**config.mk**
```make
export PLATFORM = asap7
export DESIGN_NAME = banco_param_flat
export DESIGN_NICKNAME = d
export VERILOG_FILES = /design/src/rtl/banco_param_if.sv /design/src/rtl/banco_param.sv /design/src/flat_wrapper.sv
export SDC_FILE = /design/constraint.sdc
export NUM_CORES = 1
export LEC_CHECK = 0
export BUFFER_PORTS_ARGS = -buffer_cell BUFx3_ASAP7_75t_R
export CAP_MARGIN = 20
export CORE_MARGIN = 2
export CORE_UTILIZATION = 35
export CORNER = BC
export CTS_CLUSTER_DIAMETER = 40
export DETAILED_ROUTE_END_ITERATION = 16
export PLACE_DENSITY = 0.57
export SLEW_MARGIN = 5
export SYNTH_ARGS = -nofsm -noshare
export SYNTH_HDL_FRONTEND = slang
export SYNTH_SLANG_ARGS = --single-unit
```
**constraint.sdc**
```tcl
# times in ps, capacitances in fF
create_clock -name clock -period 170 [get_ports clock]
set_clock_uncertainty 5 [all_clocks]
set_input_delay 25.5 -clock clock [delete_from_list [all_inputs] [get_ports clock]]
set_output_delay 25.5 -clock clock [all_outputs]
set_load 0.5 [all_outputs]
```
**src/rtl/banco_param_if.sv**
```systemverilog
// banco_param_if: bundles the decode-side request signals and the registered
// read results of the banco_param register file.
//   Read1Add/Read2Add  read addresses for ports 1 and 2
//   WriteAdd/entrada   write address and write data
//   RW                 write enable
//   leitura            read request for both ports
//   limpa              start a clear sweep
//   dado1/dado2        registered read data
//   valido             read data updated by a read accepted on the last edge
//   ocupado            clear sweep in progress
// The master modport is the decode stage; the slave modport is the register file.
interface banco_param_if #(
  parameter int DATA_W = 16,
  parameter int ADDR_W = 3
);
  logic [ADDR_W-1:0] Read1Add;
  logic [ADDR_W-1:0] Read2Add;
  logic [ADDR_W-1:0] WriteAdd;
  logic [DATA_W-1:0] entrada;
  logic              RW;
  logic              leitura;
  logic              limpa;
  logic [DATA_W-1:0] dado1;
  logic [DATA_W-1:0] dado2;
  logic              valido;
  logic              ocupado;

  modport master (
    output Read1Add, Read2Add, WriteAdd, entrada, RW, leitura, limpa,
    input  dado1, dado2, valido, ocupado
  );

  modport slave (
    input  Read1Add, Read2Add, WriteAdd, entrada, RW, leitura, limpa,
    output dado1, dado2, valido, ocupado
  );
endinterface

```
**src/rtl/banco_param.sv**
```systemverilog
// banco_param: parametrised register file with two registered read ports.
//   clock    rising-edge clock
//   reset_n  asynchronous active-low reset; clears registers, outputs and FSM
//   bus      banco_param_if.slave carrying addresses, write data, RW, leitura,
//            limpa and the registered outputs dado1, dado2, valido, ocupado
// Reads have one cycle of latency with write-first bypass. With ZERO_R0=1,
// register 0 is hard-wired to zero. A limpa request starts a sweep that clears
// one register per cycle for DEPTH cycles while ocupado is high.
module banco_param #(
  parameter int DATA_W  = 16,
  parameter int ADDR_W  = 3,
  parameter bit ZERO_R0 = 1'b0
) (
  input logic          clock,
  input logic          reset_n,
  banco_param_if.slave bus
);
  localparam int DEPTH = 2 ** ADDR_W;
  localparam logic [ADDR_W-1:0] LAST_INDEX = ADDR_W'(DEPTH - 1);

  typedef enum logic {IDLE, SWEEP} state_t;

  state_t            state_q, state_d;
  logic [ADDR_W-1:0] index_q, index_d;
  logic [DATA_W-1:0] regs_q [DEPTH];
  logic [DATA_W-1:0] regs_d [DEPTH];
  logic [DATA_W-1:0] dado1_q, dado1_d;
  logic [DATA_W-1:0] dado2_q, dado2_d;
  logic              valido_q, valido_d;
  logic              wr_en;

  // A write to register 0 is discarded when it is hard-wired to zero; this also
  // suppresses the bypass, so a read of address 0 returns the stored zero.
  assign wr_en = bus.RW && !(ZERO_R0 && (bus.WriteAdd == '0));

  // Next-state logic. Reads sample regs_q, so a read of a different address in
  // the same cycle as a write returns the old contents.
  always_comb begin
    state_d  = state_q;
    index_d  = index_q;
    regs_d   = regs_q;
    dado1_d  = dado1_q;
    dado2_d  = dado2_q;
    valido_d = 1'b0;
    case (state_q)
      IDLE: begin
        if (wr_en) begin
          regs_d[bus.WriteAdd] = bus.entrada;
        end
        if (bus.leitura) begin
          valido_d = 1'b1;
          dado1_d  = (wr_en && (bus.Read1Add == bus.WriteAdd)) ? bus.entrada
                                                               : regs_q[bus.Read1Add];
          dado2_d  = (wr_en && (bus.Read2Add == bus.WriteAdd)) ? bus.entrada
                                                               : regs_q[bus.Read2Add];
        end
        if (bus.limpa) begin
          state_d = SWEEP;
          index_d = '0;
        end
      end
      SWEEP: begin
        regs_d[index_q] = '0;
        index_d         = index_q + ADDR_W'(1);
        if (index_q == LAST_INDEX) begin
          state_d = IDLE;
        end
      end
    endcase
  end

  always_ff @(posedge clock or negedge reset_n) begin
    if (!reset_n) begin
      state_q  <= IDLE;
      index_q  <= '0;
      dado1_q  <= '0;
      dado2_q  <= '0;
      valido_q <= 1'b0;
      for (int i = 0; i < DEPTH; i++) begin
        regs_q[i] <= '0;
      end
    end else begin
      state_q  <= state_d;
      index_q  <= index_d;
      dado1_q  <= dado1_d;
      dado2_q  <= dado2_d;
      valido_q <= valido_d;
      regs_q   <= regs_d;
    end
  end

  assign bus.dado1   = dado1_q;
  assign bus.dado2   = dado2_q;
  assign bus.valido  = valido_q;
  assign bus.ocupado = (state_q == SWEEP);
endmodule

```
**src/flat_wrapper.sv**
```systemverilog
// flat-port wrapper written by rule: the top's interface ports become plain ports
module banco_param_flat 
#(
  parameter int DATA_W  = 16,
  parameter int ADDR_W  = 3,
  parameter bit ZERO_R0 = 1'b0
)
  (clock, reset_n, bus_Read1Add, bus_Read2Add, bus_WriteAdd, bus_entrada, bus_RW, bus_leitura, bus_limpa, bus_dado1, bus_dado2, bus_valido, bus_ocupado);
  banco_param_if #(.DATA_W(DATA_W), .ADDR_W(ADDR_W)) bus_i ();
  input logic clock;
  input logic reset_n;
  input wire logic [$bits(bus_i.Read1Add)-1:0] bus_Read1Add;
  input wire logic [$bits(bus_i.Read2Add)-1:0] bus_Read2Add;
  input wire logic [$bits(bus_i.WriteAdd)-1:0] bus_WriteAdd;
  input wire logic [$bits(bus_i.entrada)-1:0] bus_entrada;
  input wire logic [$bits(bus_i.RW)-1:0] bus_RW;
  input wire logic [$bits(bus_i.leitura)-1:0] bus_leitura;
  input wire logic [$bits(bus_i.limpa)-1:0] bus_limpa;
  output wire logic [$bits(bus_i.dado1)-1:0] bus_dado1;
  output wire logic [$bits(bus_i.dado2)-1:0] bus_dado2;
  output wire logic [$bits(bus_i.valido)-1:0] bus_valido;
  output wire logic [$bits(bus_i.ocupado)-1:0] bus_ocupado;
  assign bus_i.Read1Add = bus_Read1Add;
  assign bus_i.Read2Add = bus_Read2Add;
  assign bus_i.WriteAdd = bus_WriteAdd;
  assign bus_i.entrada = bus_entrada;
  assign bus_i.RW = bus_RW;
  assign bus_i.leitura = bus_leitura;
  assign bus_i.limpa = bus_limpa;
  assign bus_dado1 = bus_i.dado1;
  assign bus_dado2 = bus_i.dado2;
  assign bus_valido = bus_i.valido;
  assign bus_ocupado = bus_i.ocupado;
  banco_param #(.DATA_W(DATA_W), .ADDR_W(ADDR_W), .ZERO_R0(ZERO_R0)) u_core (.clock(clock), .reset_n(reset_n), .bus(bus_i));
endmodule
```
**asap7_excerpts/config.mk**
```make
# Excerpt of asap7/config.mk
# A value set with ?= is a default, which the design's own settings replace.
export DONT_USE_CELLS          = *x1p*_ASAP7* *xp*_ASAP7*
export DONT_USE_CELLS          += SDF* ICG*
export PLACE_DENSITY ?= 0.60
export MIN_ROUTING_LAYER       ?= M2
export MIN_CLK_ROUTING_LAYER   ?= M4
export MAX_ROUTING_LAYER       ?= M7
```
**asap7_excerpts/tech.lef**
```lef
# Excerpt of asap7/lef/asap7_tech_1x_201209.lef
LAYER M1
  TYPE ROUTING ;
  DIRECTION VERTICAL ;
  PITCH 0.036 ;
  WIDTH 0.018 ;
END M1
LAYER M2
  TYPE ROUTING ;
  DIRECTION HORIZONTAL ;
  WIDTH 0.018 ;
  PITCH 0.045 0.036 ;
END M2
LAYER M3
  TYPE ROUTING ;
  DIRECTION VERTICAL ;
  PITCH 0.036 ;
  WIDTH 0.018 ;
END M3
LAYER M4
  TYPE ROUTING ;
  DIRECTION HORIZONTAL ;
  PITCH 0.048 ;
  WIDTH 0.024 ;
END M4
LAYER M5
  TYPE ROUTING ;
  DIRECTION VERTICAL ;
  PITCH 0.048 ;
  WIDTH 0.024 ;
END M5
LAYER M6
  TYPE ROUTING ;
  DIRECTION HORIZONTAL ;
  PITCH 0.064 ;
  WIDTH 0.032 ;
END M6
LAYER M7
  TYPE ROUTING ;
  DIRECTION VERTICAL ;
  PITCH 0.064 ;
  WIDTH 0.032 ;
  TYPE ROUTING ;
  DIRECTION VERTICAL ;
END M7
# Excerpt of asap7/lef/asap7sc7p5t_28_R_1x_220121a.lef
SITE asap7sc7p5t
  CLASS CORE ;
  SIZE 0.054 BY 0.270 ;
END asap7sc7p5t
```
**asap7_excerpts/setRC.tcl**
```tcl
# Excerpt of asap7/setRC.tcl
# kohm/um and fF/um, for estimates until the routed wires are extracted.
set_layer_rc -layer M2 -resistance 4.62311E-02 -capacitance 1.84542E-01
set_layer_rc -layer M3 -resistance 3.63251E-02 -capacitance 1.53955E-01
set_layer_rc -layer M4 -resistance 2.03083E-02 -capacitance 1.89434E-01
set_layer_rc -layer M5 -resistance 1.93005E-02 -capacitance 1.71593E-01
set_layer_rc -layer M6 -resistance 1.18619E-02 -capacitance 1.76146E-01
set_layer_rc -layer M7 -resistance 1.25311E-02 -capacitance 1.47030E-01
set_wire_rc -signal -resistance 3.23151E-02 -capacitance 1.73323E-01
set_wire_rc -clock -resistance 5.13971E-02 -capacitance 1.44549E-01
```
**asap7_excerpts/cells.lib**
```liberty
/* Parts of the Liberty data used for synthesis and timing (excerpt, values as in the source).
   Cells: for some kinds of gate, the type with the most instances after synthesis of the first run.
   It also covers part of the worst setup path after synthesis of the first run. Delay tables are
   given for some arcs of that path, cut to the rows and columns near its slews and loads. Of an
   arc's conditions, only those that set its delay on the path are kept. Units and nominal
   conditions, the same in each file, are given once. Everything else is left out. */
/* asap7/lib/NLDM/asap7sc7p5t_AO_RVT_FF_nldm_211120.lib.gz */
library (asap7sc7p5t_AO_RVT_FF_nldm_211120) {
  delay_model : table_lookup;
  capacitive_load_unit (1,ff);
  leakage_power_unit : "1pW";
  time_unit : "1ps";
  voltage_unit : "1V";
  input_threshold_pct_fall : 50;
  input_threshold_pct_rise : 50;
  nom_temperature : 0;
  nom_voltage : 0.77;
  output_threshold_pct_fall : 50;
  output_threshold_pct_rise : 50;
  slew_lower_threshold_pct_fall : 10;
  slew_lower_threshold_pct_rise : 10;
  slew_upper_threshold_pct_fall : 90;
  slew_upper_threshold_pct_rise : 90;
  operating_conditions (PVT_0P77V_0C) {
    process : 1;
    temperature : 0;
    voltage : 0.77;
  }
  lu_table_template (delay_template_7x7_x1) {
    variable_1 : input_net_transition;
    variable_2 : total_output_net_capacitance;
  }
  cell (AO21x1_ASAP7_75t_R) {
    area : 0.08748;
    leakage_power () {
      value : 82.0151;
    }
    pin (Y) {
      direction : output;
      function : "(A1 * A2) + (B)";
    }
    pin (A1) {
      direction : input;
      capacitance : 0.620008;
    }
    pin (A2) {
      direction : input;
      capacitance : 0.634173;
    }
    pin (B) {
      direction : input;
      capacitance : 0.634463;
    }
  }
  cell (AOI22x1_ASAP7_75t_R) {
    area : 0.1458;
    pin (Y) {
      direction : output;
      function : "(!A1 * !B1) + (!A1 * !B2) + (!A2 * !B1) + (!A2 * !B2)";
      timing () {
        related_pin : "A2";
        timing_sense : negative_unate;
        timing_type : combinational;
        when : "(A1 * !B1 * B2)";
        cell_rise (delay_template_7x7_x1) {
          index_1 ("10, 20, 40");
          index_2 ("0.72, 1.44");
          values ( \
            "9.84388, 11.6912", \
            "12.3143, 14.6556", \
            "15.7947, 18.8215" \
          );
        }
      }
    }
    pin (A1) {
      direction : input;
      capacitance : 1.19891;
    }
    pin (A2) {
      direction : input;
      capacitance : 1.33496;
    }
    pin (B1) {
      direction : input;
      capacitance : 1.10319;
    }
    pin (B2) {
      direction : input;
      capacitance : 1.24856;
    }
  }
}
/* asap7/lib/NLDM/asap7sc7p5t_INVBUF_RVT_FF_nldm_220122.lib.gz */
library (asap7sc7p5t_INVBUF_RVT_FF_nldm_211120) {
  lu_table_template (delay_template_7x7_x1) {
    variable_1 : input_net_transition;
    variable_2 : total_output_net_capacitance;
  }
  cell (BUFx2_ASAP7_75t_R) {
    area : 0.0729;
    pin (Y) {
      direction : output;
      function : "A";
      timing () {
        related_pin : "A";
        timing_sense : positive_unate;
        timing_type : combinational;
        cell_fall (delay_template_7x7_x1) {
          index_1 ("10, 20, 40");
          index_2 ("11.52, 23.04");
          values ( \
            "27.9712, 41.4448", \
            "31.066, 44.5322", \
            "36.1697, 49.6531" \
          );
        }
      }
    }
    pin (A) {
      direction : input;
      capacitance : 0.577042;
    }
  }
  cell (BUFx3_ASAP7_75t_R) {
    area : 0.08748;
    pin (Y) {
      direction : output;
      function : "A";
      timing () {
        related_pin : "A";
        timing_sense : positive_unate;
        timing_type : combinational;
        cell_rise (delay_template_7x7_x1) {
          index_1 ("10, 20, 40");
          index_2 ("5.76, 11.52, 23.04");
          values ( \
            "17.6644, 22.9715, 33.2555", \
            "20.3944, 25.6585, 35.9459", \
            "24.0605, 29.4169, 39.6587" \
          );
        }
      }
    }
    pin (A) {
      direction : input;
      capacitance : 0.693513;
    }
  }
  cell (BUFx6f_ASAP7_75t_R) {
    area : 0.1458;
    pin (Y) {
      direction : output;
      function : "A";
      timing () {
        related_pin : "A";
        timing_sense : positive_unate;
        timing_type : combinational;
        cell_rise (delay_template_7x7_x1) {
          index_1 ("20, 40, 80");
          index_2 ("2.88, 5.76, 11.52, 23.04");
          values ( \
            "15.2904, 17.0001, 19.9247, 25.3504", \
            "18.7636, 20.5212, 23.5191, 28.9429", \
            "23.2679, 25.1298, 28.2278, 33.6601" \
          );
        }
      }
    }
    pin (A) {
      direction : input;
      capacitance : 1.33316;
    }
  }
  cell (INVx1_ASAP7_75t_R) {
    area : 0.04374;
    leakage_power () {
      value : 32.6162;
    }
    pin (Y) {
      direction : output;
      function : "!A";
    }
    pin (A) {
      direction : input;
      capacitance : 0.683716;
    }
  }
}
/* asap7/lib/NLDM/asap7sc7p5t_SIMPLE_RVT_FF_nldm_211120.lib.gz */
library (asap7sc7p5t_SIMPLE_RVT_FF_nldm_250407) {
  lu_table_template (delay_template_7x7) {
    variable_1 : input_net_transition;
    variable_2 : total_output_net_capacitance;
  }
  cell (AND2x2_ASAP7_75t_R) {
    area : 0.08748;
    cell_leakage_power : 91.3895;
    leakage_power () {
      value : 91.3895;
    }
    pin (Y) {
      direction : output;
      function : "(A * B)";
    }
    pin (A) {
      direction : input;
      capacitance : 0.565527;
    }
    pin (B) {
      direction : input;
      capacitance : 0.577011;
    }
  }
  cell (NAND2x2_ASAP7_75t_R) {
    area : 0.1458;
    pin (Y) {
      direction : output;
      function : "(!A) + (!B)";
      timing () {
        related_pin : "A";
        timing_sense : negative_unate;
        timing_type : combinational;
        cell_fall (delay_template_7x7) {
          index_1 ("5, 10, 20, 40");
          index_2 ("5.76, 11.52");
          values ( \
            "10.1113, 15.9659", \
            "11.1602, 17.0432", \
            "12.9205, 19.0294", \
            "15.4334, 22.4071" \
          );
        }
      }
    }
    pin (A) {
      direction : input;
      capacitance : 2.09909;
    }
    pin (B) {
      direction : input;
      capacitance : 2.22176;
    }
  }
}
/* asap7/lib/NLDM/asap7sc7p5t_SEQ_RVT_FF_nldm_220123.lib */
library (asap7sc7p5t_SEQ_RVT_FF_nldm_220123) {
  lu_table_template (delay_template_7x7) {
    variable_1 : input_net_transition;
    variable_2 : total_output_net_capacitance;
  }
  cell (DFFASRHQNx1_ASAP7_75t_R) {
    area : 0.37908;
    leakage_power () {
      value : 190.671;
    }
    pin (QN) {
      direction : output;
      function : "IQN";
      timing () {
        related_pin : "CLK";
        timing_sense : non_unate;
        timing_type : rising_edge;
        cell_rise (delay_template_7x7) {
          index_1 ("5, 10");
          index_2 ("2.88, 5.76");
          values ( \
            "46.3054, 55.9834", \
            "47.8334, 57.5094" \
          );
        }
      }
    }
    pin (CLK) {
      direction : input;
      capacitance : 0.503152;
    }
    pin (D) {
      direction : input;
      capacitance : 0.623429;
    }
    pin (RESETN) {
      direction : input;
      capacitance : 0.802909;
    }
    pin (SETN) {
      direction : input;
      capacitance : 1.16446;
    }
    ff (IQN,IQNN) {
      clear : "!SETN";
      clocked_on : "CLK";
      next_state : "!D";
      preset : "!RESETN";
    }
  }
}
```
# Cells and area after synthesis of the first run, for the excerpt's cell types
# lib_cell n total_area_um2
set synth_cells_by_type {}
lappend synth_cells_by_type {INVx1 167 7.305}
lappend synth_cells_by_type {DFFASRHQNx1 165 62.548}
lappend synth_cells_by_type {AO21x1 103 9.010}
lappend synth_cells_by_type {AND2x2 88 7.698}
lappend synth_cells_by_type {BUFx2 54 3.937}
lappend synth_cells_by_type {AOI22x1 48 6.998}
lappend synth_cells_by_type {BUFx3 16 1.400}
lappend synth_cells_by_type {BUFx6f 4 0.583}
lappend synth_cells_by_type {NAND2x2 1 0.146}
lappend synth_cells_by_type {{types not in the excerpt (24)} 354 44.950}
lappend synth_cells_by_type {total 1000 144.575}

# Worst setup path after synthesis of the first run, arc by arc
# Ideal clock, no wire load.
dict set report synth_path_start {
  path_kind {register to register}
  launch_clock_arrival_ps 0.0
}
# lib_cell arc edge_in_out input_slew_ps fanout load_fF cell_delay_ps
set synth_path_arcs {}
lappend synth_path_arcs {DFFASRHQNx1 CLK->QN rise->rise 0.0 3 3.05 45.3}
lappend synth_path_arcs {BUFx6f A->Y rise->rise 28.4 10 10.93 21.1}
lappend synth_path_arcs {BUFx3 A->Y rise->rise 14.8 10 7.74 20.8}
lappend synth_path_arcs {NAND2x2 A->Y rise->fall 18.6 7 8.58 15.7}
lappend synth_path_arcs {BUFx2 A->Y fall->fall 23.8 10 13.35 34.2}
lappend synth_path_arcs {AOI22x1 A2->Y fall->rise 35.8 1 0.62 14.7}
dict set report synth_capture {
  arrival_ps 151.8
  required_time_ps 149.5
  path_slack_ps -2.3
}

==> run metrics, run 1 <==
status complete, but fails checks; failing checks negative setup slack; Syn. warnings 1; CP startpoint kind register; Mapped Area about 140 sq um; Die Area roughly 600 sq um; cell taking the most area after synthesis DFFASRHQNx1; largest net degree at the start of global routing 35; Slew @ Worst Pin slightly above 90 ps; gp weighted congestion around 0.57; hold wc startpoint bus_entrada[13]; RSZ-0062 raised after global routing yes; via count 11360; fin. max-slew vios 0; Core Box Area between 400 and 500 sq um; Hold EP u_core.bus.dado2[13]; Max Root-Sink Buffers 2; R2R cell count 7; Final Non-Filler Cells 1494; Worst slew margin 0.7144; kind of critical path register to register; M4 WL 509 um; setup TNS -1328 ps; Simple-Gate Fraction of Synth Area 0.1193; global route overflow 0; Worst EP required between 200 and 250 ps; Adder-Cell Fraction of Synth Area 0; max frequency 5413 MHz; synth cell count leaders 167 x INVx1, 165 x DFFASRHQNx1, 103 x AO21x1, 88 x AND2x2, 67 x AO22x2; Compound-Gate Fraction of Synth Area 0.3426; WP data arrival 229 ps; DR pass1 iterations 4; share of cells above drive strength 1 0.3982; Tcrit/Tclk final 1.087; worst skew pair latency between 60 and 70 ps; RR Endpoint u_core.bus.dado2[10]; synthesized instance count 1000; DRC viols 0; nets@finish between 1000 and 1500; DRT Wirelength between 4000 and 5000 um; vias per inst ~7.6; async set-or-reset flop fraction in the synthesized netlist 1.000; Die W 24.32 um; Max IR drop VDD roughly 10 mV; total I/O pin count 64; area share of the largest cell type after synthesis 0.4326; clock transition at the registers of the reported paths 14 ps; Port Buffers 63; Yosys reg bits 165; initial core utilization 0.3573; antenna cell count 0; Power Dens Cells 35010 nW/um^2; hold path depth 5; first-pass GRT wire length 6233 um; Placed Cells 1376; H-Tree Depth 4; Num CTS Buffers 17; worst setup margin -14.74 ps; register area share after synthesis 0.4326; clk sinks between 150 and 200; Primary FF master, synth DFFASRHQNx1; # setup viols final 146; All-Layer GR Usage 0.08619; DR WL/cell 2.896 um; post-layout minimum cycle time 184.7 ps; M2 wire length 1702 um; most common cell in the netlist INVx1; vias in the first global route 9674; flop2flop setup slack -15 ps; Cell variety after synth 33; largest family of logic cells by synthesized area compound AO/OA/AOI/OAI gates; final antenna-violating net count 0; die height about 24 um; Layout area overhead 23.10%; critical path peak fanout 5; synth top area cells DFFASRHQNx1 43%, AO22x2 6.8%, AO221x1 6.5%; DRT iter0 DRCs 320; LEAKAGE ~94 nW; clk root buf BUFx4; DP Wirelength 2801 um; CTS tree done; hold crit path type primary input to register; Crit. End Element register; max-cap violation count 0; # fillers 2080; Final Hold Viols 0; XOR/XNOR Fraction of Synth Area 0.007059; row count 74; Critical R2R Launch u_core.bus.ocupado; M3 WL 2018 um; synthesized area per cell 0.1446 sq um
## placed cells by master, fill, tap and decap left out, drive strengths merged
cell and n:
BUF 242, XNOR2 6, AND4 6, TIEHI 165, AO21 103, INV 184, AND2 88, AO221 64
AOI22 48, OR2 2, AO22 112, CKINVDC 1, OAI21 22, OA21 56, AOI21 2, NAND2 48
NOR2 18, AND3 3, AND5 9, DFFASRHQN 165, OR3 2
## registers in the layout (all words and copies together), names as in the netlist
register	count
u_core.bus.dado1	16
u_core.regs_q	128
u_core.bus.dado2	16
u_core.bus.valido	1
u_core.index_q	3
u_core.bus.ocupado	1
## where the power goes
| group | leakage, nW | switching (mW) | internal, mW |
|---|---|---|---|
| Clock | 4.33 | 0.628 | 0.647 |
| Combinational | 72.9 | 1.36 | 1.46 |
| Sequential | 17.2 | 0.362 | 1.77 |
| Total | 94.4 | 2.35 | 3.88 |
## stage by stage
stage / worst slack, ps / cell area (sq um) / utilization / power [mW] / hold slack [ps]
after floorplan: 1.219 / 151.8 / - / 4.050 / 3.597
after global placement: -11.41 / 164.2 / 0.4058 / 4.691 / 25.48
after detailed placement: -11.06 / 164.2 / 0.4058 / 4.710 / 25.39
after CTS: -16.35 / 176.1 / 0.4353 / 6.107 / 0.3305
after global routing: -21.00 / 178.0 / 0.4399 / 6.445 / 1.679
final: -14.74 / 178.0 / 0.4399 / 6.230 / 1.816
## what timing repair did
item | in CTS | in global routing
setup buffers | 4 | 8
setup endpoints to repair | 163 | 179
hold buffers | 56 | 0
resized for setup | 45 | 43
gates cloned | 15 | 4
pin swaps | 29 | 62
endpoints found under the hold margin | 282 | 0
## kinds of logic after synthesis
kind of cell	Yosys count
compound gates	407
buf+inv	251
simple gates	170
flops	165
xor+xnor	6
other cells	1
## area by class of cell
| class | count | area (sq um) | area share |
|---|---|---|---|
| multi-input combinational | 589 | 69.14 | 0.3885 |
| timing repair buffer | 222 | 21.88 | 0.1230 |
| tap | 148 | 4.316 | 0.02425 |
| clock inverter | 12 | 1.356 | 0.007619 |
| sequential | 165 | 62.55 | 0.3514 |
| clock buffer | 20 | 3.689 | 0.02073 |
| tie | 165 | 7.217 | 0.04055 |
| inverter | 173 | 7.829 | 0.04399 |
## worst max-delay path, stage by stage (launching register included)
cell and delay [ps]:
DFFASRHQNx1 46, BUFx3 21, NAND2x2 11, INVx2 9, AND5x2 25, BUFx6f 20
AOI22x1 11, OA21x2 17
## routing by layer
metal / track usage / part of all wire / vias up
M1: - / - / 3999
M2: 0.2210 / 0.39 / 6486
M3: 0.1617 / 0.47 / 806
M4: 0.01982 / 0.12 / 69
M5: 0.01940 / 0.022 / 0
M6: 0 / 0 / 0
M7: 0 / 0 / -
## how the worst max path moves through the flow
| stage | startpoint | end | slack (ps) | cells after the start |
|---|---|---|---|---|
| floorplan | u_core.bus.ocupado | u_core.regs_q[74] | 1 | 5 |
| global placement | u_core.bus.ocupado | u_core.bus.dado2[10] | -11 | 5 |
| detailed placement | u_core.bus.ocupado | u_core.regs_q[41] | -11 | 5 |
| CTS | u_core.bus.ocupado | u_core.regs_q[0] | -16 | 7 |
| global route | u_core.bus.ocupado | u_core.bus.dado2[11] | -21 | 7 |
| finish | u_core.bus.ocupado | u_core.bus.dado2[10] | -15 | 7 |
No activity file was read; power rests on OpenSTA's default activity.
==> run 2: changes to the inputs <==
- CORE_UTILIZATION: 35 -> 40
- PLACE_DENSITY: 0.57 -> 0.62
==> run metrics, run 2 (synthesis gave the netlist of run 1 again) <==
# setup viols final 161 (was 146); Final Hold Viols 0 (unchanged); Final Util 0.5010 (was 0.4399); Slew @ Worst Pin 61.39 ps (was 91.38 ps); Top Metal Used M5 (unchanged); final antenna-violating net count 0 (unchanged); critical path peak fanout 16 (was 5); DRC viols 0 (unchanged); All-Layer GR Usage 0.09194 (was 0.08619); hold crit path type primary input to register (unchanged); DR WL/cell 2.793 um (was 2.896 um); Max IR drop VDD 9.777 mV (was 10.16 mV); nets@finish 1355 (was 1363); global route overflow 0 (unchanged); vias per inst 7.685 (was 7.604); DRT iter0 DRCs 253 (was 320); DRT Wirelength 4119 um (was 4327 um); hold path depth 5 (unchanged); Worst slew margin 0.8082 (was 0.7144); post-layout minimum cycle time 189.1 ps (was 184.7 ps); via count 11340 (was 11360); R2R cell count 7 (unchanged); most frequent cells in the layout 165 x DFFASRHQNx1, 165 x TIEHIx1, 164 x INVx1 (was 165 x DFFASRHQNx1, 165 x TIEHIx1, 157 x INVx1); setup TNS -1479 ps (was -1328 ps); Core Box Area 353.1 sq um (was 404.6 sq um); first-pass GRT wire length 6053 um (was 6233 um); clock transition at the registers of the reported paths 14 ps (about the same); max FFs per register 128 (unchanged); kind of critical path register to register (unchanged); Final Cell Area 176.9 sq um (was 178.0 sq um); Tcrit/Tclk final 1.112 (was 1.087); placed inst area 163.7 sq um (was 164.2 sq um); M3 WL 1936 um (was 2018 um); gp weighted congestion 0.5890 (was 0.5698); Biggest register u_core.regs_q (unchanged); antenna cell count 0 (unchanged); RSZ-0062 raised after global routing yes (unchanged); LEAKAGE 93.59 nW (was 94.42 nW); status complete, but fails checks (unchanged); M4 WL 532 um (was 509 um); vias in the first global route 9759 (was 9674); Max Root-Sink Buffers 2 (unchanged); Layout area overhead 22.36% (was 23.10%); total I/O pin count 64 (unchanged); clk sinks 165 (unchanged); Die W 23.01 um (was 24.32 um); DP Wirelength 2711 um (was 2801 um); Crit. End Element register (unchanged); DR pass1 iterations 5 (was 4); clk root buf BUFx4 (unchanged); fin. max-slew vios 0 (unchanged); Port Buffers 63 (unchanged); Min Hold Slack 1.887 ps (was 1.816 ps); failing checks negative setup slack (unchanged); H-Tree Depth 4 (unchanged); CTS tree done (unchanged); share of cells above drive strength 1 0.3957 (was 0.3982); total power 6.136 mW (was 6.230 mW); max-cap violation count 0 (unchanged); # fillers 1821 (was 2080); largest net degree at the start of global routing 32 (was 35); WP data arrival 243 ps (was 229 ps); CP startpoint kind register (unchanged); die height 23.01 um (was 24.32 um); Die Area 529.5 sq um (was 591.7 sq um); row count 69 (was 74); M2 wire length 1569 um (was 1702 um); max frequency 5288 MHz (was 5413 MHz); Power Dens Cells 34690 nW/um^2 (was 35010 nW/um^2); Num CTS Buffers 17 (unchanged); worst skew pair latency 64 ps (was 66 ps); worst setup margin -19.10 ps (was -14.74 ps); initial core utilization 0.4094 (was 0.3573); Worst EP required 224 ps (was 214 ps)
run 2: cell types whose count changed in the layout (fill, tap and decap cells not counted), moves of 3 or more:
| cell | delta |
|---|---|
| BUFx6f | -9 |
| AND3x4 | +3 |
| INVx3 | +3 |
| AO22x1 | -8 |
| INVx5 | -3 |
| INVx2 | -7 |
| AND3x2 | -3 |
| INVx1 | +7 |
| AO22x2 | +8 |
run 2: worst max-delay path, stage by stage (launching register included):
cell	delay (ps)
DFFASRHQNx1	46
BUFx6f	19
BUFx12f	15
OR3x1	28
INVx1	14
AOI21x1	10
BUFx6f	17
AO22x2	23
run 2: path summary, 6_finish.rpt:
check / from / to / slack, ps
worst max-delay path: u_core.bus.ocupado / u_core.regs_q[78] / -19
worst max register to register: u_core.bus.ocupado / u_core.regs_q[78] / -19
max in group asynchronous: reset_n / u_core.regs_q[107] / 127
worst min register to register: u_core.regs_q[7] / u_core.regs_q[7] / 37
worst min-delay path: bus_entrada[13] / u_core.bus.dado2[13] / 2
min in group asynchronous: reset_n / u_core.regs_q[24] / 3
run 2: where the power goes:
group          internal [mW]  switching, mW  leakage (nW)
registers               1.77          0.370          17.2
logic                   1.44           1.33          72.3
clock network          0.618          0.609          4.06
run 2: timing repair:
action | CTS | global route
hold buffers | 53 | 1
gates resized for setup | 52 | 31
setup buffers | 5 | 4
pin swaps | 26 | 48
hold endpoints to repair | 275 | 1
gates cloned | 14 | 0
endpoints found under the setup margin | 151 | 167
run 2: layer usage:
layer | up-vias | track usage
M1 | 3983 | -
M2 | 6465 | 0.2240
M5 | 0 | 0.01729
M3 | 818 | 0.1778
M7 | - | 0
M4 | 70 | 0.02999
M6 | 0 | 0
run 2: area by class of cell:
class	count	area (sq um)	area share
tie	165	7.217	0.04080
inverter	173	7.727	0.04368
clock buffer	20	3.587	0.02028
clock inverter	11	1.181	0.006676
multi-input combinational	589	69.58	0.3933
tap	138	4.024	0.02275
sequential	165	62.55	0.3536
timing repair buffer	214	21.04	0.1189
run 2: metrics by stage:
stage          setup slack, ps  cells
3_5_place_dp            -7.798   1367
5_1_grt                 -22.36   1475
3_3_place_gp            -8.535   1367
2_1_floorplan            1.219   1164
6_report                -19.10   1475
4_1_cts                 -17.46   1470
==> run 3: changes to the inputs <==
- REMOVE_ABC_BUFFERS: default -> 1
==> run metrics, run 3 (synthesis gave the netlist of run 1 again) <==
Tcrit/Tclk final 1.100 (was 1.112); Reg area 62.55 sq um (unchanged); RSZ-0062 raised after global routing yes (unchanged); post-layout minimum cycle time 187.0 ps (was 189.1 ps); CP startpoint kind register (unchanged); clk root buf BUFx4 (unchanged); nets@finish 1374 (was 1355); Num CTS Buffers 17 (unchanged); DRC viols 0 (unchanged); All-Layer GR Usage 0.09200 (was 0.09194); global route overflow 0 (unchanged); clock transition at the registers of the reported paths 13 ps (was 14 ps); area occupied by multi-input gates 69.31 sq um (was 69.58 sq um); failing checks negative setup slack (unchanged); vias in the first global route 9996 (was 9759); status complete, but fails checks (unchanged); Post-Place Setup Slack -12.05 ps (was -7.798 ps); kind of critical path register to register (unchanged); total I/O pin count 64 (unchanged); worst skew pair latency 66 ps (was 64 ps); Die Area 529.5 sq um (unchanged); placed inst area 164.9 sq um (was 163.7 sq um); WP data arrival 231 ps (was 243 ps); max FFs per register 128 (unchanged); critical path peak fanout 7 (was 16); initial core utilization 0.4094 (unchanged); Core Box Area 353.1 sq um (unchanged); Max IR drop VDD 11.40 mV (was 9.777 mV); max-cap violation count 0 (unchanged); LEAKAGE 98.07 nW (was 93.59 nW); # setup viols final 161 (unchanged); die height 23.01 um (unchanged); row count 69 (unchanged); Worst EP required 214 ps (was 224 ps); Layout area overhead 24.73% (was 22.36%); H-Tree Depth 4 (unchanged); DRT Wirelength 4092 um (was 4119 um); clk sinks 165 (unchanged); DR WL/cell 2.739 um (was 2.793 um); fin. max-slew vios 0 (unchanged); Final Hold Viols 0 (unchanged); DRT iter0 DRCs 324 (was 253); Worst slew margin 0.7014 (was 0.8082); Port Buffers 63 (unchanged); via count 11340 (about the same); Slew @ Worst Pin 95.56 ps (was 61.39 ps); Final Cell Area 180.3 sq um (was 176.9 sq um); Crit. End Element register (unchanged); max frequency 5349 MHz (was 5288 MHz); share of cells above drive strength 1 0.4108 (was 0.3957); Max Root-Sink Buffers 2 (unchanged); Die W 23.01 um (unchanged); first-pass GRT wire length 6043 um (was 6053 um); leading cell type in the layout, fill and taps excluded INVx1; vias per inst 7.590 (was 7.685); final antenna-violating net count 0 (unchanged); CTS tree done (unchanged); Power Dens Cells 35750 nW/um^2 (was 34690 nW/um^2); DR pass1 iterations 4 (was 5); # fillers 1810 (was 1821); worst setup margin -16.95 ps (was -19.10 ps); largest net degree at the start of global routing 54 (was 32); gp weighted congestion 0.5834 (was 0.5890); Biggest register u_core.regs_q (unchanged); hold crit path type primary input to asynchronous set/reset pin (was primary input to register); antenna cell count 0 (unchanged); most frequent cells in the layout 167 x INVx1, 165 x DFFASRHQNx1, 165 x TIEHIx1 (was 165 x DFFASRHQNx1, 165 x TIEHIx1, 164 x INVx1); DP Wirelength 2642 um (was 2711 um)
[run 3: changes by cell type in the layout (fill, tap and decap cells not counted), sizes merged]
cell / before / now
INV: 183 / 182
CKINVDC: 1 / 2
NOR2: 18 / 15
BUF: 234 / 256
[run 3: per-stage QoR]
stage / power, mW / TNS, ps / std cells / util / hold WS [ps]
floorplan: 3.944 / -16373 / 1086 / - / 3.597
finish: 6.447 / -1847 / 1494 / 0.5107 / 3.698
global placement: 4.742 / -710.4 / 1374 / 0.4671 / 24.65
global route: 6.652 / -2606 / 1494 / 0.5107 / 3.194
CTS: 6.366 / -1379 / 1478 / 0.5058 / -25.35
detailed placement: 4.762 / -789.6 / 1374 / 0.4671 / 24.73
[run 3: where the power goes]
group / internal, mW / switching [mW] / leakage, nW
Sequential: 1.77 / 0.348 / 17.2
Clock: 0.721 / 0.626 / 4.72
Combinational: 1.60 / 1.38 / 76.2
Total: 4.09 / 2.36 / 98.1
[run 3: layout make-up]
type                    instances  area share
repair buffers                236      0.1330
inverters                     173     0.04261
multi-input cells             586      0.3844
clock buffers                  20     0.02256
clock inverters                11    0.008247
well taps                     138     0.02232
tie cells                     165     0.04002
flip-flops and latches        165      0.3469
[run 3: worst max-delay path, stage by stage, from the launching register on]
cell	delay (ps)
DFFASRHQNx1	45
BUFx3	17
NAND2x2	8
INVx2	7
AND5x2	44
BUFx6f	22
AOI22x1	10
OAI21x1	7
[run 3: worst paths after layout]
kind                            slack, ps          startpoint  depth (start not counted)                  end
worst max-delay path                  -17  u_core.bus.ocupado                          7  u_core.bus.dado1[5]
worst min-delay path                    4             reset_n                          5  u_core.bus.dado2[6]
worst max register to register        -17  u_core.bus.ocupado                          7  u_core.bus.dado1[5]
worst min register to register         36   u_core.regs_q[14]                          1    u_core.regs_q[14]
max in group asynchronous              83             reset_n                          6    u_core.regs_q[49]
min in group clock                      4      bus_entrada[6]                          5  u_core.bus.dado2[6]
[run 3: timing repair]
action	CTS	global route
pin swaps	116	22
endpoints found under the hold margin	329	8
resized for setup	92	7
hold buffers	53	2
gates cloned	13	0
endpoints found under the setup margin	157	171
setup buffers	8	15
[run 3: routing by layer]
layer	part of all wire	global-route usage	vias to the layer above	wire length [um]
M1	-	-	4019	-
M2	0.36	0.2166	6327	1483
M3	0.49	0.1871	894	1999
M4	0.12	0.02353	97	506
M5	0.025	0.02006	2	103
M6	0	0	0	0
M7	0	0	-	0
